This design was run with a modified .lib file in place of the original IHP SG13G2 PDK's. Gate delays, capacitances and power were changed (see the excerpt below), so these are not the results of the original IHP SG13G2. The PDK's .lef, .gds and wire RC files are unchanged.

**src/rtl/stopwatch_pkg.sv**
```systemverilog
// rtl/stopwatch_pkg.sv - state encoding and prescale defaults for the stopwatch controller
package stopwatch_pkg;

  typedef enum logic [1:0] {
    IDLE  = 2'd0,
    RUN   = 2'd1,
    PAUSE = 2'd2,
    DONE  = 2'd3
  } state_t;

  // Short period keeps simulation fast; board value gives a 1 kHz tick at 100 MHz.
  localparam int PRESCALE_MAX_SIM   = 3;
  localparam int PRESCALE_MAX_BOARD = 99_999;

endpackage

```
**src/rtl/btn_edge_sync.sv**
```systemverilog
// rtl/btn_edge_sync.sv - two-flop synchronizer followed by a registered rising-edge pulse
module btn_edge_sync (
  input  logic CLK,
  input  logic RESET,
  input  logic btn,
  output logic pulse
);

  logic sync0;
  logic sync1;
  logic prev;

  // Pulse is registered so it lags the raw input by three clock edges.
  always_ff @(posedge CLK) begin
    if (RESET) begin
      sync0 <= 1'b0;
      sync1 <= 1'b0;
      prev  <= 1'b0;
      pulse <= 1'b0;
    end else begin
      sync0 <= btn;
      sync1 <= sync0;
      prev  <= sync1;
      pulse <= sync1 & ~prev;
    end
  end

endmodule

```
**src/rtl/stopwatch_controller.sv**
```systemverilog
// rtl/stopwatch_controller.sv - run/pause/clear sequencing and tick generation for a decimal counter chain
module stopwatch_controller
  import stopwatch_pkg::*;
#(
  parameter int PRESCALE_MAX   = 99_999,
  parameter int PRESCALE_WIDTH = 17
) (
  input  logic       CLK,
  input  logic       RESET,
  input  logic       BTN_START_STOP,
  input  logic       BTN_CLEAR,
  input  logic       MODE_DOWN,
  input  logic       ZERO_DETECT,
  input  logic       CHAIN_TRIG,
  output logic       CNT_ENABLE,
  output logic       CNT_RESET,
  output logic       CNT_DIR,
  output logic       RUNNING,
  output logic       EXPIRED,
  output logic [1:0] STATE
);

  localparam logic [PRESCALE_WIDTH-1:0] PS_MAX = PRESCALE_WIDTH'(PRESCALE_MAX);

  state_t                    state;
  logic [PRESCALE_WIDTH-1:0] prescaler;
  logic                      start_edge;
  logic                      clr_edge;
  logic                      terminal;

  btn_edge_sync u_start_sync (
    .CLK   (CLK),
    .RESET (RESET),
    .btn   (BTN_START_STOP),
    .pulse (start_edge)
  );

  btn_edge_sync u_clear_sync (
    .CLK   (CLK),
    .RESET (RESET),
    .btn   (BTN_CLEAR),
    .pulse (clr_edge)
  );

  assign terminal = CNT_DIR ? ZERO_DETECT : CHAIN_TRIG;
  assign STATE    = state;

  always_ff @(posedge CLK) begin
    if (RESET) begin
      state      <= IDLE;
      prescaler  <= '0;
      CNT_ENABLE <= 1'b0;
      CNT_RESET  <= 1'b1;
      CNT_DIR    <= 1'b0;
      RUNNING    <= 1'b0;
      EXPIRED    <= 1'b0;
    end else begin
      CNT_ENABLE <= 1'b0;
      CNT_RESET  <= 1'b0;
      case (state)
        IDLE: begin
          prescaler <= '0;
          CNT_DIR   <= MODE_DOWN;
          // A direction change reloads the chain with its new starting value.
          if (clr_edge || (MODE_DOWN != CNT_DIR)) CNT_RESET <= 1'b1;
          if (!clr_edge && start_edge) begin
            state   <= RUN;
            RUNNING <= 1'b1;
          end
        end
        RUN: begin
          if (clr_edge) begin
            state     <= IDLE;
            RUNNING   <= 1'b0;
            prescaler <= '0;
            CNT_RESET <= 1'b1;
          end else if (terminal) begin
            state   <= DONE;
            RUNNING <= 1'b0;
            EXPIRED <= 1'b1;
          end else if (start_edge) begin
            // Prescaler holds, so a tick due on this cycle is issued after resume.
            state   <= PAUSE;
            RUNNING <= 1'b0;
          end else if (prescaler == PS_MAX) begin
            prescaler  <= '0;
            CNT_ENABLE <= 1'b1;
          end else begin
            prescaler <= prescaler + 1'b1;
          end
        end
        PAUSE: begin
          if (clr_edge) begin
            state     <= IDLE;
            prescaler <= '0;
            CNT_RESET <= 1'b1;
          end else if (start_edge) begin
            state   <= RUN;
            RUNNING <= 1'b1;
          end
        end
        DONE: begin
          if (clr_edge) begin
            state     <= IDLE;
            EXPIRED   <= 1'b0;
            prescaler <= '0;
            CNT_RESET <= 1'b1;
          end
        end
        default: state <= IDLE;
      endcase
    end
  end

endmodule

```
**config.mk**
```make
export PLATFORM = ihp-sg13g2
export DESIGN_NAME = stopwatch_controller
export DESIGN_NICKNAME = d
export VERILOG_FILES = /design/src/rtl/stopwatch_pkg.sv /design/src/rtl/btn_edge_sync.sv /design/src/rtl/stopwatch_controller.sv
export SDC_FILE = /design/constraint.sdc
export NUM_CORES = 1
export LEC_CHECK = 0
export BUFFER_PORTS_ARGS = -buffer_cell sg13g2_buf_2
export CORE_MARGIN = 35
export CORE_UTILIZATION = 55
export CTS_BUF_LIST = sg13g2_buf_4
export DETAILED_ROUTE_END_ITERATION = 16
export LIB_FILES = /design/modified/sg13g2_stdcell_typ_1p20V_25C.lib
export PLACE_DENSITY = 0.77
export SLEW_MARGIN = 20
export SYNTH_ARGS = -nofsm -noshare
export SYNTH_HDL_FRONTEND = slang
export SYNTH_SLANG_ARGS = --single-unit
```
**constraint.sdc**
```tcl
create_clock -name CLK -period 3.5 [get_ports CLK]
set_input_delay 0.525 -clock CLK [delete_from_list [all_inputs] [get_ports CLK]]
set_output_delay 0.525 -clock CLK [all_outputs]
set_load 0.01 [all_outputs]
```
**ihp-sg13g2_excerpts/config.mk**
```make
# From ihp-sg13g2/config.mk (excerpt)
# The design's config.mk overrides what is set with ?=.
export DONT_USE_CELLS += \
sg13g2_lgcp_1 \
sg13g2_sighold \
sg13g2_slgcp_1 \
sg13g2_dfrbp_2
export IO_PLACER_V ?= Metal2
export IO_PLACER_H ?= Metal3
export MIN_ROUTING_LAYER    ?= Metal2
export MAX_ROUTING_LAYER    ?= Metal5
```
**ihp-sg13g2_excerpts/tech.lef**
```lef
# From ihp-sg13g2/lef/sg13g2_tech.lef (excerpt)
LAYER Metal2
  TYPE ROUTING ;
  DIRECTION VERTICAL ;
  PITCH 0.48 ;
  WIDTH 0.20 ;
END Metal2
LAYER Metal3
  TYPE ROUTING ;
  DIRECTION HORIZONTAL ;
  PITCH 0.42 ;
  WIDTH 0.20 ;
END Metal3
LAYER Metal4
  TYPE ROUTING ;
  DIRECTION VERTICAL ;
  PITCH 0.48 ;
  WIDTH 0.20 ;
END Metal4
LAYER Metal5
  TYPE ROUTING ;
  DIRECTION HORIZONTAL ;
  PITCH 0.42 ;
  WIDTH 0.20 ;
END Metal5
# From ihp-sg13g2/lef/sg13g2_stdcell.lef (excerpt)
SITE CoreSite
  CLASS CORE ;
  SIZE 0.48 BY 3.78 ;
END CoreSite
```
**ihp-sg13g2_excerpts/setRC.tcl**
```tcl
# From ihp-sg13g2/setRC.tcl (excerpt)
# kohm/um and pF/um, for estimates until the routed wires are extracted.
set_layer_rc -layer Metal2 -resistance 2.53519E-03 -capacitance 1.69121E-04
set_layer_rc -layer Metal3 -resistance 1.54329E-03 -capacitance 1.82832E-04
set_layer_rc -layer Metal4 -resistance 6.31424E-04 -capacitance 1.66454E-04
set_layer_rc -layer Metal5 -resistance 6.84051E-04 -capacitance 8.57431E-05
set_wire_rc -signal -resistance 2.07259E-03 -capacitance 1.73072E-04
set_wire_rc -clock -resistance 2.48603E-03 -capacitance 1.44812E-04
```
**ihp-sg13g2_excerpts/modified/cells.lib**
```liberty
/* modified .lib: these are not the original PDK's values */
/* Excerpt of the modified library that the flow read. Cells: for some kinds of gate, the type with
   the most total area after synthesis of run 1. It also covers part of the worst setup path after
   layout of run 1. Delay tables are given for some arcs of that path, cut to the rows and columns
   near its slews and loads. Of an arc's conditions, only those that set its delay on the path are
   kept. The other tables are samples, cut to their first index points. Other cells, attributes and
   tables are omitted. */
/* /design/modified/sg13g2_stdcell_typ_1p20V_25C.lib (modified) */
library (sg13g2_stdcell_typ_1p20V_25C) {
  delay_model : table_lookup;
  capacitive_load_unit (1,pf);
  leakage_power_unit : "1pW";
  time_unit : "1ns";
  voltage_unit : "1V";
  nom_voltage : 1.2;
  power_lut_template (POWER_7x7ds1) {
    variable_1 : input_transition_time;
    variable_2 : total_output_net_capacitance;
  }
  lu_table_template (TIMING_DELAY_7x7ds1) {
    variable_1 : input_net_transition;
    variable_2 : total_output_net_capacitance;
  }
  power_lut_template (passive_POWER_7x1ds1) {
    variable_1 : input_transition_time;
  }
  cell (sg13g2_a21oi_1) {
    area : 9.072;
    cell_leakage_power : 212.927;
    pin (Y) {
      direction : "output";
      function : "!((A1*A2)+B1)";
      internal_power () {
        related_pin : "B1";
        rise_power (POWER_7x7ds1) {
          index_1 ("0.0186, 0.0966, 0.174");
          index_2 ("0.001, 0.0234, 0.039");
          values ( \
            "0.00182997, 0.00219508, 0.0021614", \
            "0.00178146, 0.00199201, 0.0020312", \
            "0.00190712, 0.00192954, 0.0019781" \
          );
        }
      }
    }
    pin (A1) {
      direction : "input";
      capacitance : 0.00340573;
      rise_capacitance : 0.00337409;
      fall_capacitance : 0.00343737;
    }
    pin (A2) {
      direction : "input";
      capacitance : 0.00344592;
      rise_capacitance : 0.00349828;
      fall_capacitance : 0.00339357;
    }
    pin (B1) {
      direction : "input";
      capacitance : 0.00325247;
      rise_capacitance : 0.00333214;
      fall_capacitance : 0.0031728;
    }
  }
  cell (sg13g2_a21oi_2) {
    area : 14.5152;
    pin (Y) {
      direction : "output";
      function : "!((A1*A2)+B1)";
      timing () {
        related_pin : "A1";
        timing_sense : negative_unate;
        timing_type : combinational;
        cell_rise (TIMING_DELAY_7x7ds1) {
          index_1 ("0.0966, 0.174");
          index_2 ("0.001, 0.0468, 0.078");
          values ( \
            "0.0814305, 0.255181, 0.36522", \
            "0.0970899, 0.288005, 0.399429" \
          );
        }
      }
    }
    pin (A1) {
      direction : "input";
      capacitance : 0.00656874;
      rise_capacitance : 0.00650666;
      fall_capacitance : 0.00663079;
    }
    pin (A2) {
      direction : "input";
      capacitance : 0.00687072;
      rise_capacitance : 0.00697364;
      fall_capacitance : 0.0067678;
    }
    pin (B1) {
      direction : "input";
      capacitance : 0.00637332;
      rise_capacitance : 0.00653326;
      fall_capacitance : 0.00621337;
    }
  }
  cell (sg13g2_a221oi_1) {
    area : 14.5152;
    pin (Y) {
      direction : "output";
      function : "!((A1*A2)+(B1*B2)+C1)";
      timing () {
        related_pin : "B1";
        timing_sense : negative_unate;
        timing_type : combinational;
        when : "(A1 * !A2 * B2 * !C1)";
        cell_rise (TIMING_DELAY_7x7ds1) {
          index_1 ("0.0966, 0.174");
          index_2 ("0.001, 0.0234");
          values ( \
            "0.147747, 0.3944", \
            "0.171319, 0.42582" \
          );
        }
      }
    }
    pin (A1) {
      direction : "input";
      capacitance : 0.0033522;
      rise_capacitance : 0.00332361;
      fall_capacitance : 0.00338079;
    }
    pin (A2) {
      direction : "input";
      capacitance : 0.00339279;
      rise_capacitance : 0.00344736;
      fall_capacitance : 0.00333823;
    }
    pin (B1) {
      direction : "input";
      capacitance : 0.00330472;
      rise_capacitance : 0.00329532;
      fall_capacitance : 0.00331412;
    }
    pin (B2) {
      direction : "input";
      capacitance : 0.00341327;
      rise_capacitance : 0.00348633;
      fall_capacitance : 0.00334021;
    }
    pin (C1) {
      direction : "input";
      capacitance : 0.00322717;
      rise_capacitance : 0.00331471;
      fall_capacitance : 0.00313963;
    }
  }
  cell (sg13g2_and2_1) {
    area : 9.072;
    cell_leakage_power : 293.109;
    pin (X) {
      direction : "output";
      function : "(A*B)";
      timing () {
        related_pin : "A";
        timing_sense : positive_unate;
        timing_type : combinational;
        cell_rise (TIMING_DELAY_7x7ds1) {
          index_1 ("0.0186, 0.0966");
          index_2 ("0.001, 0.0234");
          values ( \
            "0.0702754, 0.143187", \
            "0.104396, 0.17834" \
          );
        }
      }
    }
    pin (A) {
      direction : "input";
      capacitance : 0.0022883;
      rise_capacitance : 0.00228993;
      fall_capacitance : 0.00228667;
    }
    pin (B) {
      direction : "input";
      capacitance : 0.00228251;
      rise_capacitance : 0.00233055;
      fall_capacitance : 0.00223447;
    }
  }
  cell (sg13g2_buf_1) {
    area : 7.2576;
    pin (X) {
      direction : "output";
      function : "A";
      timing () {
        related_pin : "A";
        timing_sense : positive_unate;
        timing_type : combinational;
        cell_fall (TIMING_DELAY_7x7ds1) {
          index_1 ("0.0186, 0.0966, 0.174");
          index_2 ("0.0234, 0.039, 0.0648");
          values ( \
            "0.119759, 0.158479, 0.222186", \
            "0.157771, 0.196564, 0.260323", \
            "0.181445, 0.220359, 0.284288" \
          );
        }
      }
    }
    pin (A) {
      direction : "input";
      capacitance : 0.00192388;
      rise_capacitance : 0.00194882;
      fall_capacitance : 0.00189894;
    }
  }
  cell (sg13g2_buf_2) {
    area : 9.072;
    pin (X) {
      direction : "output";
      function : "A";
      timing () {
        related_pin : "A";
        timing_sense : positive_unate;
        timing_type : combinational;
        cell_fall (TIMING_DELAY_7x7ds1) {
          index_1 ("0.0186, 0.0966, 0.174");
          index_2 ("0.001, 0.0468");
          values ( \
            "0.0677629, 0.13605", \
            "0.108035, 0.177765", \
            "0.134512, 0.206357" \
          );
        }
      }
    }
    pin (A) {
      direction : "input";
      capacitance : 0.00222637;
      rise_capacitance : 0.00226355;
      fall_capacitance : 0.00218919;
    }
  }
  cell (sg13g2_buf_8) {
    area : 23.5872;
    cell_leakage_power : 1274.55;
    pin (X) {
      direction : "output";
      function : "A";
    }
    pin (A) {
      direction : "input";
      capacitance : 0.00728091;
      rise_capacitance : 0.00740252;
      fall_capacitance : 0.00715931;
    }
  }
  cell (sg13g2_dfrbpq_1) {
    area : 48.9888;
    cell_leakage_power : 571.778;
    pin (Q) {
      direction : "output";
      function : "IQ";
      timing () {
        related_pin : "CLK";
        timing_sense : non_unate;
        timing_type : rising_edge;
        cell_rise (TIMING_DELAY_7x7ds1) {
          index_1 ("0.0186, 0.0966, 0.174");
          index_2 ("0.001, 0.0234");
          values ( \
            "0.192264, 0.272514", \
            "0.238476, 0.319433", \
            "0.270049, 0.350857" \
          );
        }
      }
    }
    pin (CLK) {
      direction : "input";
      capacitance : 0.00293586;
      rise_capacitance : 0.00314751;
      fall_capacitance : 0.00268893;
      internal_power () {
        rise_power (passive_POWER_7x1ds1) {
          index_1 ("0.0186, 0.0966");
          values ( \
            "0.00972118, 0.00938124" \
          );
        }
      }
    }
    pin (D) {
      direction : "input";
      capacitance : 0.0015048;
      rise_capacitance : 0.0014941;
      fall_capacitance : 0.0015155;
    }
    pin (RESET_B) {
      direction : "input";
      capacitance : 0.00539186;
      rise_capacitance : 0.00540239;
      fall_capacitance : 0.00538308;
    }
    ff (IQ,IQN) {
      clear : "RESET_B'";
      clocked_on : "CLK";
      next_state : "D";
    }
  }
  cell (sg13g2_inv_1) {
    area : 5.4432;
    cell_leakage_power : 76.2339;
    pin (Y) {
      direction : "output";
      function : "!(A)";
      timing () {
        related_pin : "A";
        timing_sense : negative_unate;
        timing_type : combinational;
        cell_rise (TIMING_DELAY_7x7ds1) {
          index_1 ("0.0186, 0.0966, 0.174");
          index_2 ("0.001, 0.0234");
          values ( \
            "0.0265285, 0.109517", \
            "0.0513851, 0.164319", \
            "0.0638025, 0.207729" \
          );
        }
      }
    }
    pin (A) {
      direction : "input";
      capacitance : 0.00252336;
      rise_capacitance : 0.0025689;
      fall_capacitance : 0.00247782;
    }
  }
  cell (sg13g2_mux2_1) {
    area : 18.144;
    cell_leakage_power : 258.656;
    pin (X) {
      direction : "output";
      function : "(!S*A0)+(S*A1)";
      timing () {
        related_pin : "A0";
        timing_sense : positive_unate;
        timing_type : combinational;
        cell_fall (TIMING_DELAY_7x7ds1) {
          index_1 ("0.0186, 0.0966");
          index_2 ("0.001, 0.0234, 0.039");
          values ( \
            "0.0748328, 0.132144, 0.161002", \
            "0.0991629, 0.157314, 0.186315" \
          );
        }
      }
    }
    pin (A0) {
      direction : "input";
      capacitance : 0.00275274;
      rise_capacitance : 0.00279478;
      fall_capacitance : 0.0027107;
    }
    pin (A1) {
      direction : "input";
      capacitance : 0.00285576;
      rise_capacitance : 0.00289763;
      fall_capacitance : 0.0028139;
    }
    pin (S) {
      direction : "input";
      capacitance : 0.00499981;
      rise_capacitance : 0.00504562;
      fall_capacitance : 0.00495399;
    }
  }
  cell (sg13g2_nand4_1) {
    area : 10.8864;
    cell_leakage_power : 171.239;
    pin (Y) {
      direction : "output";
      function : "!(A*B*C*D)";
      timing () {
        related_pin : "B";
        timing_sense : negative_unate;
        timing_type : combinational;
        cell_fall (TIMING_DELAY_7x7ds1) {
          index_1 ("0.0966, 0.174");
          index_2 ("0.001, 0.0234");
          values ( \
            "0.0922493, 0.267164", \
            "0.109759, 0.296015" \
          );
        }
      }
    }
    pin (A) {
      direction : "input";
      capacitance : 0.0022394;
      rise_capacitance : 0.00226393;
      fall_capacitance : 0.00221487;
    }
    pin (B) {
      direction : "input";
      capacitance : 0.00234807;
      rise_capacitance : 0.00242344;
      fall_capacitance : 0.00227268;
    }
    pin (C) {
      direction : "input";
      capacitance : 0.00236267;
      rise_capacitance : 0.00244797;
      fall_capacitance : 0.00227738;
    }
    pin (D) {
      direction : "input";
      capacitance : 0.00233949;
      rise_capacitance : 0.00243459;
      fall_capacitance : 0.00224439;
    }
  }
  cell (sg13g2_nor2_1) {
    area : 7.2576;
    cell_leakage_power : 100.337;
    pin (Y) {
      direction : "output";
      function : "!(A+B)";
      timing () {
        related_pin : "A";
        timing_sense : negative_unate;
        timing_type : combinational;
        cell_rise (TIMING_DELAY_7x7ds1) {
          index_1 ("0.0186, 0.0966, 0.174");
          index_2 ("0.001, 0.0234, 0.039");
          values ( \
            "0.0541128, 0.223063, 0.338878", \
            "0.0846377, 0.263212, 0.379416", \
            "0.101224, 0.298243, 0.41593" \
          );
        }
      }
      internal_power () {
        related_pin : "B";
        rise_power (POWER_7x7ds1) {
          index_1 ("0.0186, 0.0966");
          index_2 ("0.001, 0.0234, 0.039");
          values ( \
            "0.00133116, 0.00158014, 0.00158163", \
            "0.00128145, 0.00142919, 0.00145036" \
          );
        }
      }
    }
    pin (A) {
      direction : "input";
      capacitance : 0.00276702;
      rise_capacitance : 0.00274108;
      fall_capacitance : 0.00279295;
    }
    pin (B) {
      direction : "input";
      capacitance : 0.00265634;
      rise_capacitance : 0.00272342;
      fall_capacitance : 0.00258926;
    }
  }
  cell (sg13g2_o21ai_1) {
    area : 9.072;
    cell_leakage_power : 160.833;
    pin (Y) {
      direction : "output";
      function : "!((A1+A2)*B1)";
      timing () {
        related_pin : "A1";
        timing_sense : negative_unate;
        timing_type : combinational;
        cell_rise (TIMING_DELAY_7x7ds1) {
          index_1 ("0.0186, 0.0966, 0.174");
          index_2 ("0.001, 0.0234");
          values ( \
            "0.0534732, 0.178902", \
            "0.0762786, 0.204826", \
            "0.0911072, 0.227012" \
          );
        }
      }
    }
    pin (A1) {
      direction : "input";
      capacitance : 0.00377614;
      rise_capacitance : 0.00387988;
      fall_capacitance : 0.00367239;
    }
    pin (A2) {
      direction : "input";
      capacitance : 0.00374147;
      rise_capacitance : 0.00395084;
      fall_capacitance : 0.0035321;
    }
    pin (B1) {
      direction : "input";
      capacitance : 0.00359479;
      rise_capacitance : 0.00369557;
      fall_capacitance : 0.003494;
    }
  }
  cell (sg13g2_tiehi) {
    area : 7.2576;
    cell_leakage_power : 128.326;
    pin (L_HI) {
      direction : "output";
      function : "1";
    }
  }
  cell (sg13g2_xnor2_1) {
    area : 14.5152;
    cell_leakage_power : 243.459;
    pin (Y) {
      direction : "output";
      function : "!(A^B)";
      timing () {
        related_pin : "A";
        timing_sense : non_unate;
        timing_type : combinational;
        cell_rise (TIMING_DELAY_7x7ds1) {
          index_1 ("0.0186, 0.0966");
          index_2 ("0.001, 0.0234, 0.039");
          values ( \
            "0.0783304, 0.268438, 0.39794", \
            "0.11799, 0.31476, 0.444786" \
          );
        }
      }
    }
    pin (A) {
      direction : "input";
      capacitance : 0.0047223;
      rise_capacitance : 0.00475018;
      fall_capacitance : 0.00469442;
    }
    pin (B) {
      direction : "input";
      capacitance : 0.00427418;
      rise_capacitance : 0.00429207;
      fall_capacitance : 0.00425629;
    }
  }
}
```
# results with the modified .lib
=== Word-level counts from Yosys, hierarchy flattened ===
Index checks and enable logic that the tools add are counted.

* Add/subtract/negate cells: 1
* Mux-type cells: 30
* Reductions and logical operators: 13
* Eq/ne operators: 16
* Bitwise logic cells: 5

{| class="wikitable"
|+ Operator list
! kind !! number
|-
| $mux W17 || 5
|-
| $pmux W17 S3 || 1
|-
| $add A17 B1 Y17 const B || 1
|-
| $eq A17 B17 Y1 const B || 1
|-
| $mux W2 || 7
|-
| $mux W1 || 13
|-
| $ne A2 B2 Y1 const B || 4
|-
| $pmux W2 S4 || 1
|-
| $reduce_and A4 Y1 || 2
|-
| $ne A2 B1 Y1 const B || 3
|-
| $ne A3 B2 Y1 const B || 2
|-
| $reduce_and A5 Y1 || 1
|-
| $reduce_or A5 Y1 || 1
|-
| $eq A2 B2 Y1 const B || 2
|-
| $ne A4 B2 Y1 const B || 1
|-
| $pmux W1 S2 || 2
|-
| $ne A3 B1 Y1 const B || 1
|-
| $not A1 Y1 || 3
|-
| $pmux W1 S3 || 1
|-
| $reduce_and A3 Y1 || 1
|-
| $reduce_bool A3 Y1 || 1
|-
| $reduce_or A3 Y1 || 1
|-
| $and A1 B1 Y1 || 2
|-
| $eq A2 B1 Y1 const B || 1
|-
| other kinds (7) || 7
|}

* Flip-flop bits (word level): 32
* Output and inout port bits: 7
* Logic and storage cells: 80
* Bits of input ports: 7

=== Logic depth before layout (Yosys ltp) ===
Gate-level depths: netlist of run 1.

* Word-level depth: 6
* Mapped depth: 7
* Mapped depth without buffers: 5

=== Modules after synthesis ===
Synthesis of run 1 repeated with hierarchy kept, for this count alone.

* Cells, all modules: 185
* Area total of the unflattened synthesis: 3,040.9 sq um

{| class="wikitable"
|+ Modules (own cells, without submodules)
! module !! sequential area each (sq um) !! area each (sq um) !! times used !! cells an instance
|-
| stopwatch_controller || 1,175.7 || 2,554.6 || 1 || 167
|-
| btn_edge_sync || 196.0 || 243.1 || 2 || 9
|}

=== Least setup slack after synthesis of run 1 ===
Ideal clock, no wire load.

* Kind: input to register
* From: input port CHAIN_TRIG
* To: register prescaler[10]
* Setup time: 0.161 ns
* Arrival time: 1.218 ns
* Slack: 2.121 ns
* Path buffers: 2
* Cell stages on the path: 7
* Required time: 3.339 ns
* Path through: mux2_1 nand2b_1 buf_4 and2_1 buf_8 o21ai_1 nor2_1

* Word-level cells in the longest chain between the ends: 3

{| class="wikitable"
|+ Ends and longest elaborated chain
! element !! line !! source
|-
| from (decl) || stopwatch_controller.sv:14 || <nowiki>input logic CHAIN_TRIG,</nowiki>
|-
| $mux W1 || stopwatch_controller.sv:45 || <nowiki>assign terminal = CNT_DIR ? ZERO_DETECT : CHAIN_TRIG;</nowiki>
|-
| $ne A3 B2 Y1 (no source line) || n/a ||
|-
| $reduce_and A3 Y1 (no source line) || n/a ||
|-
| to (signal assigned) || stopwatch_controller.sv:89 || <nowiki>prescaler <= prescaler + 1'b1;</nowiki>
|-
| to (decl) || stopwatch_controller.sv:26 || <nowiki>logic [PRESCALE_WIDTH-1:0] prescaler;</nowiki>
|}

No other way between the ends.
A chain may end at the register's enable or synchronous reset.

=== Worst setup path after layout of run 1 ===
* From: input port CHAIN_TRIG
* To: register prescaler[11]

Same word-level chain as after synthesis.

=== Use of the excerpt's cells after synthesis of run 1 ===
{| class="wikitable"
|+ Instances and area
! cell !! number !! area of all instances (sq um)
|-
| dfrbpq_1 || 32 || 1,567.6
|-
| a21oi_1 || 18 || 163.3
|-
| nor2_1 || 19 || 137.9
|-
| nand4_1 || 8 || 87.1
|-
| xnor2_1 || 6 || 87.1
|-
| o21ai_1 || 9 || 81.6
|-
| inv_1 || 11 || 59.9
|-
| buf_8 || 2 || 47.2
|-
| and2_1 || 4 || 36.3
|-
| mux2_1 || 2 || 36.3
|-
| a21oi_2 || 2 || 29.0
|-
| a221oi_1 || 2 || 29.0
|-
| buf_1 || 2 || 14.5
|-
| buf_2 || 1 || 9.1
|-
| tiehi || 1 || 7.3
|-
| other types (17) || 56 || 560.6
|-
| all cells || 175 || 2,953.8
|}

=== Cell delays on the worst setup path of the routed design of run 1 ===
Extracted parasitics: loads include the wires, and delays are computed at the effective capacitance, not at the whole load.

* Kind: input to register
* Arrival at the input port: 0.5250 ns

{| class="wikitable"
|+ Arcs
! cell !! timing arc !! transitions !! wire delay to the input (ns) !! input transition (ns) !! load (pF) !! cell delay (ns)
|-
| buf_2 || A -> X || fall -> fall || 0.0001 || 0.0002 || 0.0054 || 0.0647
|-
| mux2_1 || A0 -> X || fall -> fall || 0.0000 || 0.0234 || 0.0187 || 0.1214
|-
| nand2b_1 || A_N -> Y || fall -> fall || 0.0004 || 0.0631 || 0.0159 || 0.1377
|-
| buf_1 || A -> X || fall -> fall || 0.0002 || 0.1030 || 0.0437 || 0.2096
|-
| a21oi_2 || A1 -> Y || fall -> rise || 0.0010 || 0.1558 || 0.0189 || 0.1664
|-
| nand4_1 || B -> Y || rise -> fall || 0.0001 || 0.1288 || 0.0054 || 0.1345
|-
| a221oi_1 || B1 -> Y || fall -> rise || 0.0001 || 0.0988 || 0.0048 || 0.1902
|}

* Arrival time: 1.5516 ns
* Required time: 3.5471 ns
* Slack: 1.9955 ns

# results with the modified .lib
==> qor.yml, run 1 <==
clock_network:
  cts.sinks: 32
  ctsLongestPathBuffers: 2
  clkTransAtPathRegs_ps: 40
  cts_root_buf: "buf_4"
  htreeDepth: 3
  cts_tree: "built"
  holdBufCountCts: 0
  clock_latency_ps: 240
  cts.repair_timing.setup_buffer_count: 0
  cts_resized: 0
  cts_buffers: 9
synthesis:
  netlist-cell-type-count: 32
  yosys.area.top_type_share_pct: 53.07
  dominantRegCellSynth: "dfrbpq_1"
  avgSynthCellArea_um2: 16.88
  syn_area_um2: 2954
  synth_area_leaders: "dfrbpq_1 53%, a21oi_1 5.5%, nor2_1 4.7%"
  synth_most_common_cell: "dfrbpq_1"
  syn_inst: 175
  ys_seq_area_share_pct: 53.07
  synth_commonest_cells: "32 x dfrbpq_1, 19 x nor2_1, 18 x a21oi_1, 12 x nor2b_1, 11 x inv_1"
  synth-warning-count: 1
  ys_seq_elements: 32
  synth_top_area_cell: "dfrbpq_1"
critical_path:
  start_kind: "input pin"
  crit_chain: "buf_2 > mux2_1 > nand2b_1 > buf_1 > a21oi_2 > nand4_1 > a221oi_1"
  crit_start: "CHAIN_TRIG"
  cp_num_cells: 7
  worstSetupEndpointType: "register"
  crit_buf_inv: 2
  endpoint: "prescaler[11]"
  slowest_stage: "buf_1"
  rrSetupSlack_ps: 2020
  reg2reg_to: "prescaler[11]"
  r2r_start: "STATE[0]"
  required_ps: 3550
  worstPathArrival_ps: 1550
  rr_worst_depth: 6
  path_class: "in2reg"
  cp_top_family: "compound AO/OA/AOI/OAI gates"
  critical_path_peak_fanout: 7
  critPathMaxStageDelay_ps: 210
sta:
  fin_ws_ps: 1996
  finalSetupTns_ps: 0
  hold_violations: 0
  period_share_pct: 42.98
  slew_headroom_pct: 89.81
  period_minus_slack_ps: 1504
  finalClockSkew_ps: 3.658
  drv_fanout: 0
  worst_pin_slew_ps: 255.4
  drv_slew: 0
  max_freq_mhz: 664.7
  setup_viol_count_final: 0
  rsz0062_at_grt: "no"
detailed_routing:
  drcViolationCount: 0
  routed_wl_um: 4638
  vias: 1322
  drt_iter0_markers: 47
  ant_nets: 0
  drtPass1Iterations: 4
  routedWlPerCell_um: 20.52
  via_per_inst: 5.850
floorplanning:
  rows: 18
  coreArea_um2: 4964
  dieWidth_um: 143.3
  tap-cell-count: 0
  dieHeight_um: 143.3
  die_area_um2: 20530
  ios: 14
  start_util_pct: 59.50
final_layout:
  n_antenna_cell: 0
  regMostFlops: "prescaler"
  largest_reg_flops: 17
  finalNetCount: 235
  synthToLayoutAreaGrowth_pct: 14.13
  drive_gt1_share_pct: 13.27
power_and_ir_drop:
  total_power_uw: 623.8
  p_per_area_nw_per_um2: 185.0
  vdd_drop_max_v: 0.002756
  leakage_uw: 0.2192
hold_path:
  hold_class: "reg2reg"
  min_delay_path_depth: 1
grt:
  grt_max_degree: 9
  grt_overflow: 0
  grt_pass1_vias: 1260
  grt_pass1_wl_um: 7250
  antenna_found_initial: 0
  grt.total_usage_pct: 3.211
place:
  post-dp-hpwl_um: 3614
  place_congestion: 0.5048
  io_buffers: 13
  pre_cts_slack_ps: 1797
job:
  cap_violations: 0
run_status:
  status: "complete, no violations"
==> worst min path at each step <==
stage	from	slack [ps]	endpoint
after floorplan	u_clear_sync.prev	270	u_clear_sync.pulse
after global placement	u_clear_sync.prev	270	u_clear_sync.pulse
after detailed placement	u_start_sync.prev	270	u_start_sync.pulse
after CTS	u_start_sync.prev	290	u_start_sync.pulse
after global routing	u_clear_sync.prev	300	u_clear_sync.pulse
final	u_start_sync.prev	280	u_start_sync.pulse
==> cell families after synthesis <==
group	after synthesis	synth area share, %
DFF	32	53.07
buffers and inverters	17	4.914
AOI/OAI and AO/OA	35	11.92
muxes	2	1.229
xor gates and xnor gates	6	2.948
and+or+nand+nor	82	25.68
other	1	0.2457
==> area by class of cell <==
type	instances	area (µm²)
Clock buffer	9	130.6
Fill cell	258	1593
Inverter	11	59.88
Multi-Input combinational cell	125	1234
Sequential cell	32	1568
Tie cell	32	232.2
Timing Repair Buffer	17	147.0
==> cell usage in the layout (no fill, tap or decap), drive strengths merged <==
cell type	Yosys	routed
dfrbpq	32	32
nor2b	13	13
nor4	3	3
buf	6	26
tiehi	1	32
nor3	5	5
a221oi	2	2
nand2b	5	5
nand4	8	8
inv	11	11
mux2	2	2
xnor2	6	6
a21o	3	3
a21oi	20	20
a22oi	1	1
nand3b	2	2
o21ai	9	9
nand2	9	9
and4	3	3
and2	5	5
nand3	7	7
and3	1	1
nor2	21	21
==> where the power goes <==
group	switching, µW	internal, µW
sequential	3.29	442
clock	81.4	68.4
combinational	20.1	8.51
total	105	519
==> worst reg2reg max path, delay by kind of cell (launching register included) <==
kind	cells	stage delay, ps
AND/OR/NAND/NOR	3	440
AO/OA/AOI/OAI	2	360
flip-flops	1	310
buffers and inverters	1	180
==> per-stage QoR <==
stage                     hold WS, ps  util (%)  cell area [µm²]  cells
after floorplan                 268.2         -             3179    206
after global placement          273.2     65.28             3241    217
after detailed placement        274.0     65.28             3241    217
after CTS                       286.2     67.91             3371    226
after global routing            304.4     67.91             3371    226
final                           282.9     67.91             3371    226
==> layer usage <==
layer   wire [µm]  track usage [%]
Metal5         17                0
Metal3       1996            5.225
Metal2       2354            7.894
Metal4        270                0
(Power assumes the default switching activity.)
==> run 2, diff against run 1 <==
Settings changed: ABC_AREA from default to 1.
Clock period 3.5 ns to 1.4 ns, I/O delays scaled along.
# results with the modified .lib
==> run 2 against run 1 <==
Worst hold slack worse by 120 ps. Via count down 1.1%. Synthesized cell count up 15%. Final area up 2.9%. Flip-flop and latch count unchanged. Largest cell class unchanged. Combinational power rose to 7.1 times the previous value. Sequential share of layout area down 1.3 points. Clock-buffer cell count unchanged. Die area down 0.13%. Clock power up 140%. Critical path depth up 4. Total power rose to 2.8 times the previous value.
==> qor.yml, run 2 <==
run_status:
  status: "complete, no violations"  # unchanged
synthesis:
  synthXorXnorAreaFrac_pct: 0  # was 2.948%
  synth-warning-count: 1  # unchanged
  yosys.area.top_type_share_pct: 53.20  # was 53.07%
  dominantRegCellSynth: "dfrbpq_1"  # unchanged
  synth_mux_area_share_pct: 0  # was 1.229%
  syn_inst: 202  # was 175
  synth_commonest_cells: "43 x inv_1, 32 x dfrbpq_1, 27 x nand2_1, 27 x nand3_1, 14 x o21ai_1"  # was 32 x dfrbpq_1, 19 x nor2_1, 18 x a21oi_1, 12 x nor2b_1, 11 x inv_1
  avgSynthCellArea_um2: 14.59  # was 16.88 µm²
  netlist-cell-type-count: 22  # was 32
  synth_most_common_cell: "inv_1"  # was dfrbpq_1
  synth_comb_area_leader: "simple AND/OR/NAND/NOR gates"  # unchanged
  synth_compound_area_share_pct: 9.113  # was 11.92%
  ys_seq_area_share_pct: 53.20  # was 53.07%
  synth-simple-area-share_pct: 27.40  # was 25.68%
  synth_area_leaders: "dfrbpq_1 53%, nand3_1 8.3%, inv_1 7.9%"  # was dfrbpq_1 53%, a21oi_1 5.5%, nor2_1 4.7%
  ys_seq_elements: 32  # unchanged
  syn_area_um2: 2947  # was 2954 µm²
  synth_top_area_cell: "dfrbpq_1"  # unchanged
critical_path:
  worstSetupEndpointType: "register"  # unchanged
  critical_path_peak_fanout: 6  # was 7
  slowest_stage: "dfrbpq_1"  # was buf_1
  cp_top_family: "simple AND/OR/NAND/NOR gates"  # was compound AO/OA/AOI/OAI gates
  crit_buf_inv: 3  # was 2
  start_kind: "register"  # was input pin
  reg2reg_to: "prescaler[16]"  # was prescaler[11]
  r2r_start: "STATE[1]"  # was STATE[0]
  critPathMaxStageDelay_ps: 270  # was 210 ps
  cp_common_cell: "nor2_2"
  rr_worst_depth: 11  # was 6
  rrSetupSlack_ps: 110  # was 2020 ps
  required_ps: 1490  # was 3550 ps
  worstPathArrival_ps: 1380  # was 1550 ps
  crit_chain: "inv_2 > nand2_2 > nor2_2 > inv_1 > nor2_2 > nand2_1 > inv_1 > nand3_1 > nand2b_1 > nand2_1 > nor2_2"  # was buf_2 > mux2_1 > nand2b_1 > buf_1 > a21oi_2 > nand4_1 > a221oi_1
  path_class: "reg2reg"  # was in2reg
job:
  cap_violations: 0  # unchanged
grt:
  grt_pass1_vias: 1325  # was 1260
  grt.total_usage_pct: 3.231  # was 3.211%
  grt_pass1_wl_um: 7322  # was 7250 µm
  grt_overflow: 0  # unchanged
  grt_max_degree: 9  # unchanged
  antenna_found_initial: 0  # unchanged
sta:
  hold_violations: 0  # unchanged
  finalClockSkew_ps: 4.478  # was 3.658 ps
  rsz0062_at_grt: "no"  # unchanged
  finalSetupTns_ps: 0  # unchanged
  max_freq_mhz: 773.8
  worst_pin_slew_ps: 182.1  # was 255.4 ps
  drv_fanout: 0  # unchanged
  period_minus_slack_ps: 1292
  setup_viol_count_final: 0  # unchanged
  slew_headroom_pct: 92.74  # was 89.81%
  drv_slew: 0  # unchanged
  hold_slack_ps: 164.8  # was 282.9 ps
  period_share_pct: 92.31
clock_network:
  cts_root_buf: "buf_4"  # unchanged
  htreeDepth: 3  # unchanged
  cts.sinks: 32  # unchanged
  clkTransAtPathRegs_ps: 40  # about the same
  ctsLongestPathBuffers: 2  # unchanged
  cts_buffers: 9  # unchanged
  cts_tree: "built"  # unchanged
  holdBufCountCts: 0  # unchanged
  clock_latency_ps: 230  # was 240 ps
detailed_routing:
  via_per_inst: 4.989  # was 5.850
  vias: 1307  # was 1322
  drcViolationCount: 0  # unchanged
  routedWlPerCell_um: 17.91  # was 20.52 µm
  drt_iter0_markers: 50  # was 47
  routed_wl_um: 4693  # was 4638 µm
  drtPass1Iterations: 4  # unchanged
  ant_nets: 0  # unchanged
floorplanning:
  dieHeight_um: 143.2  # was 143.3 µm
  start_util_pct: 59.36  # was 59.50%
  rows: 18  # unchanged
  tap-cell-count: 0  # unchanged
  coreArea_um2: 4964  # unchanged
  die_area_um2: 20500  # was 20530 µm²
  dieWidth_um: 143.2  # was 143.3 µm
  ios: 14  # unchanged
place:
  place_congestion: 0.4782  # was 0.5048
  post-dp-hpwl_um: 3783  # was 3614 µm
  placed_cell_area_um2: 3322  # was 3241 µm²
  io_buffers: 13  # unchanged
final_layout:
  largest_reg_flops: 17  # unchanged
  final_common_cell: "inv_1"
  drive_gt1_share_pct: 14.89  # was 13.27%
  regMostFlops: "prescaler"  # unchanged
  finalNetCount: 271  # was 235
  synthToLayoutAreaGrowth_pct: 17.73  # was 14.13%
  mostFrequentLayoutCells: "43 x inv_1, 32 x tiehi, 31 x dfrbpq_1"  # was 32 x dfrbpq_1, 32 x tiehi, 19 x nor2_1
  fin_area_um2: 3469  # was 3371 µm²
  fin_util_pct: 69.88  # was 67.91%
  n_antenna_cell: 0  # unchanged
power_and_ir_drop:
  leakage_uw: 0.1922  # was 0.2192 µW
  vdd_drop_max_v: 0.007011  # was 0.002756 V
  p_per_area_nw_per_um2: 496.7  # was 185.0 nW/µm²
hold_path:
  hold_class: "in2reg"  # was reg2reg
  min_delay_path_depth: 2  # was 1
  holdPathEnd: "u_clear_sync.sync0"  # was u_start_sync.pulse
  worstHoldStart: "BTN_CLEAR"  # was u_start_sync.prev
==> run 2: changes by cell type after synthesis, moves of 3 or more <==
cell,delta
nor2_2,+4
nand2_2,+5
nand3_1,+20
xnor2_1,-6
inv_1,+32
a21oi_1,-11
nor2b_1,-7
nor2_1,-12
nand2_1,+18
nor4_1,-3
o21ai_1,+5
and2_1,-4
==> run 2: worst register-to-register path, stage by stage, from the launching register on <==
cell	delay, ps
dfrbpq_1	270
inv_2	50
nand2_2	60
nor2_2	100
inv_1	90
nor2_2	150
nand2_1	80
inv_1	80
nand3_1	90
nand2b_1	50
nand2_1	50
nor2_2	70
==> run 2: area by class of cell <==
cell class	count	area, µm²
timing repair buffer	23	190.5
tie	32	232.2
multi-input combinational	119	1076
sequential	32	1569
clock buffer	9	130.6
inverter	47	270.3
fill	279	1495
==> run 2: how the worst max path moves through the flow <==
stage                        start            end  cells past startpoint
final                     STATE[1]  prescaler[16]                     11
after global routing      STATE[1]       STATE[1]                     10
after CTS                  CNT_DIR   prescaler[3]                      9
after detailed placement   CNT_DIR   prescaler[3]                      9
after global placement     CNT_DIR  prescaler[11]                     12
after floorplan            CNT_DIR  prescaler[11]                     12
==> run 2: power by group <==
group | internal [µW] | switching, µW
clock | 171 | 196
combinational | 56.3 | 147
sequential | 1130 | 20.7
total | 1360 | 364
==> run 2: kinds of logic (layout without fill, tap and decap cells) <==
logic type,count (synthesis),in the layout
other cells,1,32
simple gates,92,92
flops,32,32
buf+inv,50,79
compound gates,27,27
==> run 2: layer usage <==
layer	vias to the layer above	wire [µm]	GRT usage (%)	part of all wire (%)
Metal5	-	0	0	0
Metal2	547	2707	8.027	58
Metal4	0	20	0	0.43
Metal1	754	-	-	-
Metal3	6	1965	5.190	42
==> run 2: timing repair <==
item,in CTS,in global routing
setup buffers,0,2
endpoints found under the setup margin,0,2
gates resized for setup,0,1
==> run 2: per-stage QoR <==
step,total power [µW],instances,setup slack (ps)
after floorplan,1294,233,209.6
after global placement,1359,251,142.6
after detailed placement,1363,251,93.24
after CTS,1735,260,75.27
after global routing,1800,262,0.4983
final,1723,262,107.7
